## src/rtl/pfd_offset_cal_ctrl.sv

```systemverilog
//------------------------------------------------------------------------------
// pfd_offset_cal_ctrl
//
// Background offset calibration for a time-interleaved ADC. The controller
// visits slices one at a time. On each visit it averages 2**Navg_adc samples of
// that slice and nudges the slice's offset estimate by one LSB toward the
// observed mean. Means inside +/-DZ_hist_adc leave the offset unchanged.
// A visit is CLEAR -> ACCUM -> UPDATE -> NEXT. After slice Nti-1 the sweep
// wraps to slice 0 and sweep_done pulses for one cycle.
//
// Optional feature macro: PFD_CAL_EXT_LOAD_EN
//   When defined, en_ext_pfd_offset / ext_pfd_offset are added. While
//   en_ext_pfd_offset is high, the offsets load ext_pfd_offset every cycle and
//   the FSM is parked in IDLE. Calibration then resumes from the loaded values.
//
// Ports
//   clk                clock, rising edge
//   rst                asynchronous active-high reset
//   en_pfd_cal         level enable for the calibration loop
//   adc_valid          qualifies adcout for one cycle
//   adcout             packed signed slice words, slice k at [k*Nadc +: Nadc]
//   Navg_adc           averaging exponent (2**Navg_adc samples per visit)
//   DZ_hist_adc        unsigned deadzone magnitude
//   en_ext_pfd_offset  (PFD_CAL_EXT_LOAD_EN) external load enable
//   ext_pfd_offset     (PFD_CAL_EXT_LOAD_EN) external offset values
//   pfd_offset         packed signed offset estimate per slice
//   cal_slice          slice currently being measured
//   cal_busy           high whenever the FSM is not in IDLE
//   sweep_done         one-cycle pulse at the end of each full sweep
//------------------------------------------------------------------------------
`timescale 1ns/1ps

module pfd_offset_cal_ctrl #(
    parameter int Nti    = 16,
    parameter int Nadc   = 8,
    parameter int Nrange = 4
) (
    input  logic                    clk,
    input  logic                    rst,
    input  logic                    en_pfd_cal,
    input  logic                    adc_valid,
    input  logic [Nti*Nadc-1:0]     adcout,
    input  logic [Nrange-1:0]       Navg_adc,
    input  logic [Nrange-1:0]       DZ_hist_adc,
`ifdef PFD_CAL_EXT_LOAD_EN
    input  logic                    en_ext_pfd_offset,
    input  logic [Nti*Nadc-1:0]     ext_pfd_offset,
`endif
    output logic [Nti*Nadc-1:0]     pfd_offset,
    output logic [$clog2(Nti)-1:0]  cal_slice,
    output logic                    cal_busy,
    output logic                    sweep_done
);

    localparam int SLICE_W = $clog2(Nti);
    // Worst case is 2**(2**Nrange-1) samples at full scale. That needs
    // 2**Nrange-1 extra bits of headroom above the sample width.
    localparam int ACC_W   = Nadc + (1 << Nrange) - 1;
    // Wide enough to hold the largest sample count, 2**(2**Nrange-1).
    localparam int CNT_W   = (1 << Nrange);

    localparam logic signed [Nadc-1:0] OFF_MAX = {1'b0, {(Nadc-1){1'b1}}};
    localparam logic signed [Nadc-1:0] OFF_MIN = {1'b1, {(Nadc-1){1'b0}}};
    localparam logic signed [Nadc-1:0] OFF_ONE = {{(Nadc-1){1'b0}}, 1'b1};

    typedef enum logic [2:0] {
        IDLE   = 3'd0,
        CLEAR  = 3'd1,
        ACCUM  = 3'd2,
        UPDATE = 3'd3,
        NEXT   = 3'd4
    } state_t;

    state_t                   state;
    state_t                   state_nxt;

    logic [SLICE_W-1:0]       slice_q;
    logic signed [ACC_W-1:0]  acc_q;
    logic [CNT_W-1:0]         cnt_q;
    logic [Nrange-1:0]        navg_q;
    logic [Nrange-1:0]        dz_q;
    logic signed [Nadc-1:0]   offset_q [Nti];

    logic                     ext_load;
    logic                     hold_idle;
    logic                     last_slice;
    logic                     last_sample;
    logic [CNT_W-1:0]         cnt_target;
    logic [Nadc-1:0]          sample;
    logic signed [ACC_W-1:0]  sample_ext;
    logic signed [ACC_W-1:0]  avg;
    logic signed [ACC_W-1:0]  dz_pos;
    logic signed [ACC_W-1:0]  dz_neg;
    logic signed [Nadc-1:0]   cur_off;
    logic signed [Nadc-1:0]   upd_off;

`ifdef PFD_CAL_EXT_LOAD_EN
    assign ext_load = en_ext_pfd_offset;
`else
    assign ext_load = 1'b0;
`endif

    // External load wins over the calibration enable; either one parks the FSM.
    assign hold_idle  = ~en_pfd_cal | ext_load;
    assign last_slice = (slice_q == SLICE_W'(Nti - 1));

    // Sample N closes the visit, where N = 2**navg_q is taken from the value
    // latched at CLEAR.
    assign cnt_target  = CNT_W'(1) << navg_q;
    assign last_sample = adc_valid && ((cnt_q + CNT_W'(1)) == cnt_target);

    //--------------------------------------------------------------------------
    // Datapath combinational helpers
    //--------------------------------------------------------------------------
    always_comb begin
        // NOTE: every variable written in a combinational block gets a default
        // first; a path that leaves one unassigned would infer a latch.
        sample = '0;
        for (int k = 0; k < Nti; k++) begin
            if (slice_q == SLICE_W'(k)) begin
                sample = adcout[k*Nadc +: Nadc];
            end
        end
    end

    assign sample_ext = {{(ACC_W-Nadc){sample[Nadc-1]}}, sample};

    // An arithmetic shift on a signed operand floors toward minus infinity.
    assign avg    = acc_q >>> navg_q;
    assign dz_pos = signed'({{(ACC_W-Nrange){1'b0}}, dz_q});
    assign dz_neg = -dz_pos;

    assign cur_off = offset_q[slice_q];

    always_comb begin
        upd_off = cur_off;
        if (avg > dz_pos) begin
            if (cur_off != OFF_MAX) begin
                upd_off = cur_off + OFF_ONE;
            end
        end else if (avg < dz_neg) begin
            if (cur_off != OFF_MIN) begin
                upd_off = cur_off - OFF_ONE;
            end
        end
    end

    //--------------------------------------------------------------------------
    // FSM: state register
    //--------------------------------------------------------------------------
    always_ff @(posedge clk or posedge rst) begin
        // NOTE: clocked state uses non-blocking assignments, so every register
        // samples pre-edge values regardless of statement order.
        if (rst) begin
            state <= IDLE;
        end else begin
            state <= state_nxt;
        end
    end

    //--------------------------------------------------------------------------
    // FSM: next-state logic
    //--------------------------------------------------------------------------
    always_comb begin
        state_nxt = state;
        if (hold_idle) begin
            state_nxt = IDLE;
        end else begin
            case (state)
                IDLE:    state_nxt = CLEAR;
                CLEAR:   state_nxt = ACCUM;
                ACCUM:   if (last_sample) state_nxt = UPDATE;
                UPDATE:  state_nxt = NEXT;
                NEXT:    state_nxt = CLEAR;
                default: state_nxt = IDLE;
            endcase
        end
    end

    //--------------------------------------------------------------------------
    // FSM: outputs
    //--------------------------------------------------------------------------
    always_comb begin
        cal_busy   = (state != IDLE);
        sweep_done = (state == NEXT) && last_slice;
    end

    //--------------------------------------------------------------------------
    // Datapath registers
    //--------------------------------------------------------------------------
    always_ff @(posedge clk or posedge rst) begin
        if (rst) begin
            slice_q <= '0;
            acc_q   <= '0;
            cnt_q   <= '0;
            navg_q  <= '0;
            dz_q    <= '0;
            // NOTE: the offset bank is a visible output that must read zero out
            // of reset, so it is built from flops with a reset rather than a RAM.
            for (int k = 0; k < Nti; k++) begin
                offset_q[k] <= '0;
            end
        end else if (hold_idle) begin
            // Leaving (or staying in) IDLE discards the partial visit. The
            // offsets are kept unless an external load is overriding them.
            slice_q <= '0;
            acc_q   <= '0;
            cnt_q   <= '0;
`ifdef PFD_CAL_EXT_LOAD_EN
            if (ext_load) begin
                for (int k = 0; k < Nti; k++) begin
                    offset_q[k] <= ext_pfd_offset[k*Nadc +: Nadc];
                end
            end
`endif
        end else begin
            case (state)
                CLEAR: begin
                    acc_q  <= '0;
                    cnt_q  <= '0;
                    navg_q <= Navg_adc;
                    dz_q   <= DZ_hist_adc;
                end
                ACCUM: begin
                    if (adc_valid) begin
                        acc_q <= acc_q + sample_ext;
                        cnt_q <= cnt_q + CNT_W'(1);
                    end
                end
                UPDATE: begin
                    offset_q[slice_q] <= upd_off;
                end
                NEXT: begin
                    slice_q <= last_slice ? '0 : slice_q + SLICE_W'(1);
                end
                default: begin
                end
            endcase
        end
    end

    //--------------------------------------------------------------------------
    // Output packing
    //--------------------------------------------------------------------------
    for (genvar g = 0; g < Nti; g++) begin : g_pack
        assign pfd_offset[g*Nadc +: Nadc] = offset_q[g];
    end

    assign cal_slice = slice_q;

endmodule

```

## config.mk

```make
export PLATFORM = asap7
export DESIGN_NAME = pfd_offset_cal_ctrl
export DESIGN_NICKNAME = d
export VERILOG_FILES = /design/src/rtl/pfd_offset_cal_ctrl.sv
export SDC_FILE = /design/constraint.sdc
export NUM_CORES = 1
export LEC_CHECK = 0
export ABC_AREA = 1
export BUFFER_PORTS_ARGS = -buffer_cell BUFx2_ASAP7_75t_R
export CELL_PAD_IN_SITES_DETAIL_PLACEMENT = 0
export CELL_PAD_IN_SITES_GLOBAL_PLACEMENT = 1
export CORE_MARGIN = 1
export CORE_UTILIZATION = 45
export CORNER = TC
export CTS_CLUSTER_DIAMETER = 5
export DETAILED_ROUTE_END_ITERATION = 12
export GPL_ROUTABILITY_DRIVEN = 0
export HOLD_SLACK_MARGIN = 6.0
export PLACE_DENSITY_LB_ADDON = 0.05
export RECOVER_POWER = 100
export SYNTH_ARGS = -nofsm -noshare
export SYNTH_HDL_FRONTEND = slang
export SYNTH_SLANG_ARGS = --single-unit
```

## constraint.sdc

```tcl
# times in ps, capacitances in fF
create_clock -name clk -period 1264 [get_ports clk]
set_input_delay 252.8 -clock clk [delete_from_list [all_inputs] [get_ports clk]]
set_output_delay 252.8 -clock clk [all_outputs]
set_load 1 [all_outputs]
```

; Word-level counts from Yosys, hierarchy flattened
; Cells that the tools add are included.
[word_totals]
register_bits = 182
latch_bits = 0
ram_bits = 0
mem_bits_ro = 0
in_bits = 140
out_inout_bits = 134
wordCells = 109
n_memories = 0
[classes]
addsub = 6
mul = 0
div = 0
order_cmp = 4
eq_ne = 26
shift = 2
n_mux = 38
bitwise = 1
reduce_logical = 10
[op_table]
columns = op, count
row1 = $mux 8, 23
row2 = $bwmux 128, 1
row3 = $mux 23, 2
row4 = $pmux 23 s2, 1
row5 = $bmux 8 s4, 1
row6 = $demux 8 s4, 1
row7 = $eq 4x4->1 const B, 8
row8 = $mux 16, 2
row9 = $pmux 16 s2, 1
row10 = $add 23x8->23, 1
row11 = $gt 23x5->1, 1
row12 = $lt 23x23->1, 1
row13 = $neg 4->23, 1
row14 = $sshr 23x4->23, 1
row15 = $add 16x1->16 const B, 1
row16 = $eq 16x16->1, 1
row17 = $eq 4x3->1 const B, 4
row18 = $ne 8x8->1 const B, 2
row19 = $shl 1x4->16 const A, 1
row20 = $mux 4, 3
row21 = $pmux 3 s4, 1
row22 = $add 8x2->8 const B, 1
row23 = $eq 4x2->1 const B, 2
row24 = $sub 8x2->8 const B, 1
row25 = 18 further kinds, 25

; Logic depth before layout (Yosys ltp)
; Gate-level depths: netlist (run 1).
[logic_depth]
ltp_word = 21
ltp_mapped = 20
ltp_nobuf = 19

; Worst setup path before layout (run 1)
; Ideal clock, no wire load.
[synth_timing]
path_kind = input port to flip-flop
from = input adcout[119]
to = register acc_q[18]
setup_ps = 23.5
arrival_time_ps = 545.8
required_ps = 1240.5
slack_ps = 694.7
path_stages = 14
n_path_buf = 1
cell_sequence = AND3x1 AO21x1 NOR2x1 NAND2x1 NOR2x2 BUFx3 XOR2x2 NAND2x1 NOR2x1 AOI21x1 NAND2x1 AOI21x1 AND2x2 OAI21x1
[synth_via]
elab_chain_cells = 6
[synth_lines]
columns = element, line
row1 = "start, declared", 42  ; input logic [Nti*Nadc-1:0] adcout,
row2 = $mux 8 (2 in series), 120  ; if (slice_q == SLICE_W'(k)) begin
row3 = $add 23x8->23, 226  ; acc_q <= acc_q + sample_ext;
row4 = $mux 23, 225  ; if (adc_valid) begin
row5 = $pmux 23 s2, 217  ; case (state)
row6 = $mux 23, 203  ; end else if (hold_idle) begin
row7 = "end signal, assigned", 226
row8 = "end, declared", 78  ; logic signed [ACC_W-1:0] acc_q;
; Every way passes these cells. The select of a mux whose other input is x is not followed.
; A chain may end at the register's enable or synchronous reset.

; Final worst setup path (run 1)
[layout_timing]
from = register slice_q[1] (netlist: cal_slice[1])
to = register acc_q[13]
[layout_via]
elab_chain_cells = 21
elab_cells_between_ends = 36
classes_between = add/sub (1) / eq/ne (15) / mux (19) / reduce/logical (1)
[layout_lines]
columns = element, line
row1 = "start, declared", 77  ; logic [SLICE_W-1:0] slice_q;
row2 = "start signal, assigned", 234  ; slice_q <= last_slice ? '0 : slice_q + SLICE_W'(1);
row3 = $logic_not 4->1, 120
row4 = $mux 8 (15 in series), 120
row5 = $mux 8 *, 120
row6 = $add 23x8->23 *, 226
row7 = $mux 23 *, 225
row8 = $pmux 23 s2 *, 217
row9 = $mux 23 *, 203
; Every way passes the cells marked *; elsewhere a longest branch is shown, timed or not. The select of a mux whose other input is x is not followed.

==> reports/qor.yml, run 1 <==
outcome:
  status: "finished, violations left"
  violations: "max-capacitance violations, max-slew violations"
pwr:
  clkPwrFrac_pct: 22.9
  vdd_drop_max_mv: 3.48
  total_power_uw: 835
  p_leak_uw: 0.212
  p_switching_uw: 474
  sequentialPowerShare_pct: 15.9
  internal_power_uw: 360
  switching_share_pct: 56.8
  combPwrFrac_pct: 61.1
  power.density_mw_per_mm2: 3150
finish:
  nFillCells: 2837
  syn_to_final_growth_pct: 14.1
  final_util_pct: 52.1
  final_cell_mix: "NOR2x1 (289), BUFx2 (281), INVx1 (271), AOI21x1 (218), NAND2x1 (188)"
  layout.nets: 2412
  n_antenna_cell: 0
  final_common_cell: "NOR2x1"
  drive_gt1_share_pct: 22.1
die:
  die_w_um: 24.7
  pin_count: 274
  start_util_pct: 45.7
  core_um2: 508
  chipHeight_um: 24.7
  dieArea_um2: 611
  std_cell_rows: 83
clock_network:
  path_clk_slew_ps: 15
  hold_buffers: 0
  cts_tree: "built"
  insertion_delay_ps: 87
  cts_num_sinks: 182
  cts_setup_buffers: 0
  cts_buffer_depth: 2
  htreeDepth: 4
  ctsResizeCount: 0
  numCtsBuffers: 17
  cts_root_buf: "BUFx8"
worst_setup_path:
  critPathRequiredTime_ps: 1327
  critPathKind: "register to register"
  crit_path_end_kind: "register"
  arrival_ps: 1023
  crit_fanout: 37
  critPathLaunchType: "register"
sta:
  max_freq_mhz: 1040
  worst_slew_pin_slew_ps: 525
  finClkSkew_ps: 10.7
  min_period_over_period_pct: 76.0
  fin_setup_tns_ps: 0
  rsz0062_at_grt: "no"
  slew_headroom_pct: -63.9
  period_needed_ps: 961
  timing.final.hold_violations: 0
  setup_violations: 0
  maxSlewViolCount: 214
route:
  ant_nets: 0
  route.m3.wl_mm: 3.47
  wl_m4_um: 628
  wl_mm: 6.73
  viasPerCell: 7.45
  drc: 0
  vias: 18300
  wl_m2_mm: 2.38
  wl_per_cell_um: 2.74
  first_iter_violations: 365
  firstDrtPassIters: 4
worst_hold_path:
  hp-class: "register to register"
synthesis:
  synth.yosys.warnings: 1
  avgSynthCellArea_um2: 0.124
  synth_seq_cells: 182
  syn_inst: 1879
  netlist_area_um2: 232
  ys_seq_area_share_pct: 29.7
  yosysUniqueCellTypes: 46
global_routing:
  grt_util_all_layers_pct: 13.2
  grt_max_degree: 105
  grt_pass1_vias: 16500
  grt.overflow.total: 0
  grt_pass1_wl_mm: 9.82
placed_design:
  portBuffers: 273
  hpwl_mm: 5.22
flow_run:
  drv_cap: 1
## layer usage
metal	GRT usage [%]	share of wire, %	vias to the layer above
M3	28.3	52	1022
M1	-	-	6712
M4	4.69	9.3	212
M7	0	0	-
M2	27.9	35	10300
M6	0	0	0
M5	3.53	3.7	2
## metrics by stage
stage          std cells  hold WS [ps]  worst slack [ps]  instance area, um2
2_1_floorplan       2060          62.6               514                 240
3_3_place_gp        2415          64.7               555                 257
3_5_place_dp        2417          64.7               542                 257
4_1_cts             2449          64.9               542                 265
5_1_grt             2451          66.7               277                 265
6_report            2451          64.6               303                 265
## sequential cells by signal, summed over array words and instances, names as in the netlist
register,flops
state,3
cnt_q,16
pfd_offset,128
acc_q,23
cal_slice,4
dz_q,4
navg_q,4
## Yosys cell counts, drive strengths merged
cell	instances	area, um2
OR2	8	0.700
AO21	72	6.30
AND3	84	7.46
NOR2	296	26.4
AO221	4	0.583
TIEHI	1	0.0437
AO32	15	1.75
OR4	9	0.919
AOI211	9	1.57
OA21	28	2.86
XNOR2	7	1.12
NAND2	196	17.7
NOR3	23	3.82
OR3	21	1.84
DFFASRHQN	182	69.0
XOR2	56	8.98
AOI22	17	2.48
BUF	93	9.14
AND4	12	1.22
OAI22	13	1.90
NAND3	31	5.23
AND5	1	0.117
AOI221	4	0.816
AND2	60	5.42
OAI21	119	13.9
INV	277	12.5
OA211	4	0.467
AO22	19	2.51
AOI21	218	25.4
## path summary, 6_finish.rpt
check / from / to / slack, ps / depth (start not counted)
max in group asynchronous: rst / pfd_offset[19] / 685 / 3
min in group asynchronous: rst / dz_q[0] / 242 / 2
worst min-delay path: cnt_q[4] / cnt_q[4] / 65 / 1
worst max-delay path: cal_slice[1] / acc_q[13] / 303 / 13
worst min register to register: cnt_q[4] / cnt_q[4] / 65 / 1
worst max register to register: cal_slice[1] / acc_q[13] / 303 / 13
## cell type report
cell class	instances	area (um2)	area share (%)
well taps	166	4.84	1.83
tie cells	182	7.96	3.01
inverters	277	12.4	4.68
repair buffers	286	20.9	7.90
clock buffers	19	5.58	2.11
multi-input cells	1326	141	53.3
clock inverters	13	3.02	1.14
flip-flops and latches	182	69.0	26.0
## power by group through the flow
stage	Clock [uW]	Combinational, uW	Sequential [uW]
detailed placement	0	515	136
CTS	192	516	133
finish	191	510	133
global route	198	532	134
global placement	0	504	136
floorplan	0	464	132
## cell families (layout without fill, tap and decap cells)
group                     Yosys count  after routing  synth area share (%)
and+or+nand+nor                   741            741                  30.5
AOI/OAI and AO/OA                 522            522                  26.1
buffers and inverters             370            595                  9.33
DFF                               182            182                  29.7
xor gates and xnor gates           63             63                  4.35
other                               1            182                0.0188
## critical path, stage by stage, from the launching register on
cell,delay (ps)
DFFASRHQNx1,110
NOR2x1,175
INVx1,111
NOR2x1,86
AOI221x1,34
NAND2x1,24
NOR2x1,114
XOR2x2,83
NAND2x1,34
NOR2x1,28
NAND2x1,21
OAI21x1,21
XOR2x2,38
AO22x1,21
No activity file was read; power rests on OpenSTA's default activity.
==> run 2, diff against run 1 <==
--- a/config.mk
+++ b/config.mk
@@ -10,7 +10,7 @@
 export CELL_PAD_IN_SITES_DETAIL_PLACEMENT = 0
 export CELL_PAD_IN_SITES_GLOBAL_PLACEMENT = 1
 export CORE_MARGIN = 1
-export CORE_UTILIZATION = 45
+export CORE_UTILIZATION = 42
 export CORNER = TC
 export CTS_CLUSTER_DIAMETER = 5
 export DETAILED_ROUTE_END_ITERATION = 12
==> constraint.sdc (replaced) <==
# times in ps, capacitances in fF
create_clock -name clk -period 860 [get_ports clk]
set_input_delay 172 -clock clk [delete_from_list [all_inputs] [get_ports clk]]
set_output_delay 172 -clock clk [all_outputs]
set_load 1 [all_outputs]
==> run 2 against run 1 <==
  * The run ends with max-slew violations unresolved
  * Register-to-register slack lost 200 ps
  * Die area up 6.6%
  * Non-clock buffer count is 3 higher
  * Critical path type unchanged
  * Critical endpoint is now pfd_offset[5]
  * Largest cell class unchanged
==> reports/qor.yml, run 2 (same netlist as run 1, synthesis figures left out) <==
worst_hold_path:
  hp-class: "register to register"
  whs_path_depth: 1  # unchanged
  holdPathEnd: "cnt_q[10]"
  min-delay-start: "cnt_q[10]"
route:
  wl_per_cell_um: 2.84  # +3.5%
  drc: 0  # unchanged
  wl_m2_mm: 2.56  # +7.5%
  firstDrtPassIters: 4  # unchanged
  first_iter_violations: 336  # -7.9%
  vias: 18600  # +1.8%
  viasPerCell: 7.55  # +1.5%
  wl_m4_um: 609  # -3.0%
  wl_mm: 6.99  # +3.9%
  ant_nets: 0  # unchanged
  route.m3.wl_mm: 3.57  # +3.1%
finish:
  drive_gt1_share_pct: 22.4  # +0.28 points
  multiInputGateArea_um2: 141  # +0.17%
  final_common_cell: "NOR2x1"
  final_cell_mix: "NOR2x1 (288), BUFx2 (279), INVx1 (270), AOI21x1 (218), NAND2x1 (187)"
  layout.nets: 2415  # +0.12%
  n_antenna_cell: 0  # unchanged
  largest_reg_flops: 128  # unchanged
  syn_to_final_growth_pct: 14.6
  stdcell_count: 2460  # +0.37%
  seqCellArea_um2: 69.0  # unchanged
  nFillCells: 3092  # +9.0%
placed_design:
  portBuffers: 273  # unchanged
  dp.cells: 2424  # +0.29%
  hpwl_mm: 5.34  # +2.4%
worst_setup_path:
  slowest_delay_ps: 140  # -35 ps
  critPathKind: "register to register"
  path_buf_inv: 2  # +1
  regToRegSetupSlack_ps: 108  # -195 ps
  worstReg2RegEnd: "pfd_offset[5]"
  crit_path_top_delay_cell: "INVx1"
  cpMostUsedCell: "AOI21x1"
  path_delay_family: "compound AO/OA/AOI/OAI gates"
  critPathRequiredTime_ps: 916  # -411 ps
  critPathLaunchType: "register"
  reg2regPathDepth: 14  # +1
  path_cells: "INVx1 -> NOR2x1 -> OAI21x1 -> AOI21x1 -> AOI21x1 -> INVx1 -> NAND2x1 -> AND3x1 -> AND2x2 -> AND4x1 -> AOI21x1 -> AOI22x1 -> AOI21x1 -> AOI21x1"
  timing.rr.start: "navg_q[0]"
  crit_fanout: 18  # -51%
  crit_path_end_kind: "register"
  arrival_ps: 808  # -215 ps
clock_network:
  cts_num_sinks: 182  # unchanged
  numCtsBuffers: 17  # unchanged
  hold_buffers: 0  # unchanged
  cts_root_buf: "BUFx8"
  cts_setup_buffers: 0  # unchanged
  ctsResizeCount: 0  # unchanged
  cts_tree: "built"
  cts_buffer_depth: 2  # unchanged
  insertion_delay_ps: 87  # about the same
  htreeDepth: 4  # unchanged
  path_clk_slew_ps: 16  # about the same
outcome:
  violations: "max-slew violations"
  status: "finished, violations left"
flow_run:
  drv_cap: 0  # -1
global_routing:
  grt_max_degree: 183  # +74%
  grt_pass1_vias: 16500  # -0.29%
  grt_pass1_wl_mm: 10.1  # +2.5%
  grt_util_all_layers_pct: 12.9  # -0.34 points
  grt.overflow.total: 0  # unchanged
sta:
  min_period_over_period_pct: 87.4  # +11 points
  fin_setup_tns_ps: 0  # unchanged
  maxSlewViolCount: 185  # -14%
  worst_slew_pin_slew_ps: 452  # -73.0 ps
  timing.final.hold_violations: 0  # unchanged
  finClkSkew_ps: 10.6  # -0.107 ps
  max_freq_mhz: 1330  # +28%
  slew_headroom_pct: -41.1  # +23 points
  period_needed_ps: 752  # -209 ps
  setup_violations: 0  # unchanged
  rsz0062_at_grt: "no"
die:
  std_cell_rows: 86  # +3.6%
  chipHeight_um: 25.5  # +3.2%
  die_w_um: 25.5  # +3.2%
  core_um2: 544  # +7.1%
  start_util_pct: 42.7  # -3.0 points
  pin_count: 274  # unchanged
  dieArea_um2: 651  # +6.6%
pwr:
  sequentialPowerShare_pct: 16.0  # about the same
  p_switching_uw: 711  # +50%
  p_leak_uw: 0.213  # +0.54%
  clkPwrFrac_pct: 22.2  # -0.7 points
  vdd_drop_max_mv: 3.67  # +5.5%
  switching_share_pct: 56.5  # -0.30 points
  power.density_mw_per_mm2: 4730  # +50%
  internal_power_uw: 547  # +52%
  combPwrFrac_pct: 61.8  # +0.7 points
## run 2: cell count changes in the layout (fill, tap and decap cells not counted), sizes merged
cell / delta
BUF: +2
INV: +1
## run 2: worst max-delay path by stage
stage | startpoint | endpoint | slack (ps) | cells after the start
global route | navg_q[0] | pfd_offset[1] | 73 | 14
floorplan | rst | acc_q[0] | 191 | 1
detailed placement | cal_slice[0] | acc_q[20] | 171 | 14
global placement | cal_slice[1] | acc_q[20] | 177 | 14
CTS | cal_slice[0] | acc_q[20] | 171 | 14
finish | navg_q[0] | pfd_offset[5] | 108 | 14
## run 2: power by group through the flow
stage,sequential (uW),clock [uW],combinational [uW]
2_1_floorplan,194,0,681
4_1_cts,203,281,759
5_1_grt,203,290,808
6_report,201,279,777
3_5_place_dp,207,0,757
3_3_place_gp,206,0,742
## run 2: per-layer routing
metal	track usage, %	up-vias	share of wire, %
M7	0	-	0.043
M3	27.4	1048	51
M1	-	6718	-
M5	2.90	4	3.4
M4	4.25	226	8.7
M2	28.1	10600	37
M6	0	2	0.014
## run 2: cell type report
cell class / count / share of cell area, %
sequential: 182 / 25.9
clock buffer: 18 / 2.02
timing repair buffer: 289 / 8.12
tie: 182 / 2.99
inverter: 277 / 4.67
multi-input combinational: 1326 / 53.2
tap: 172 / 1.89
clock inverter: 14 / 1.21
## run 2: per-stage QoR
stage	hold slack [ps]	instance area [um2]	setup WS, ps	util [%]	power, uW
6_report	64.7	266	108	48.9	1260
3_5_place_dp	65.6	257	171	47.3	964
3_3_place_gp	64.6	257	177	47.2	948
2_1_floorplan	62.6	240	191	-	875
5_1_grt	67.3	266	72.5	48.9	1300
4_1_cts	65.5	266	171	48.9	1240
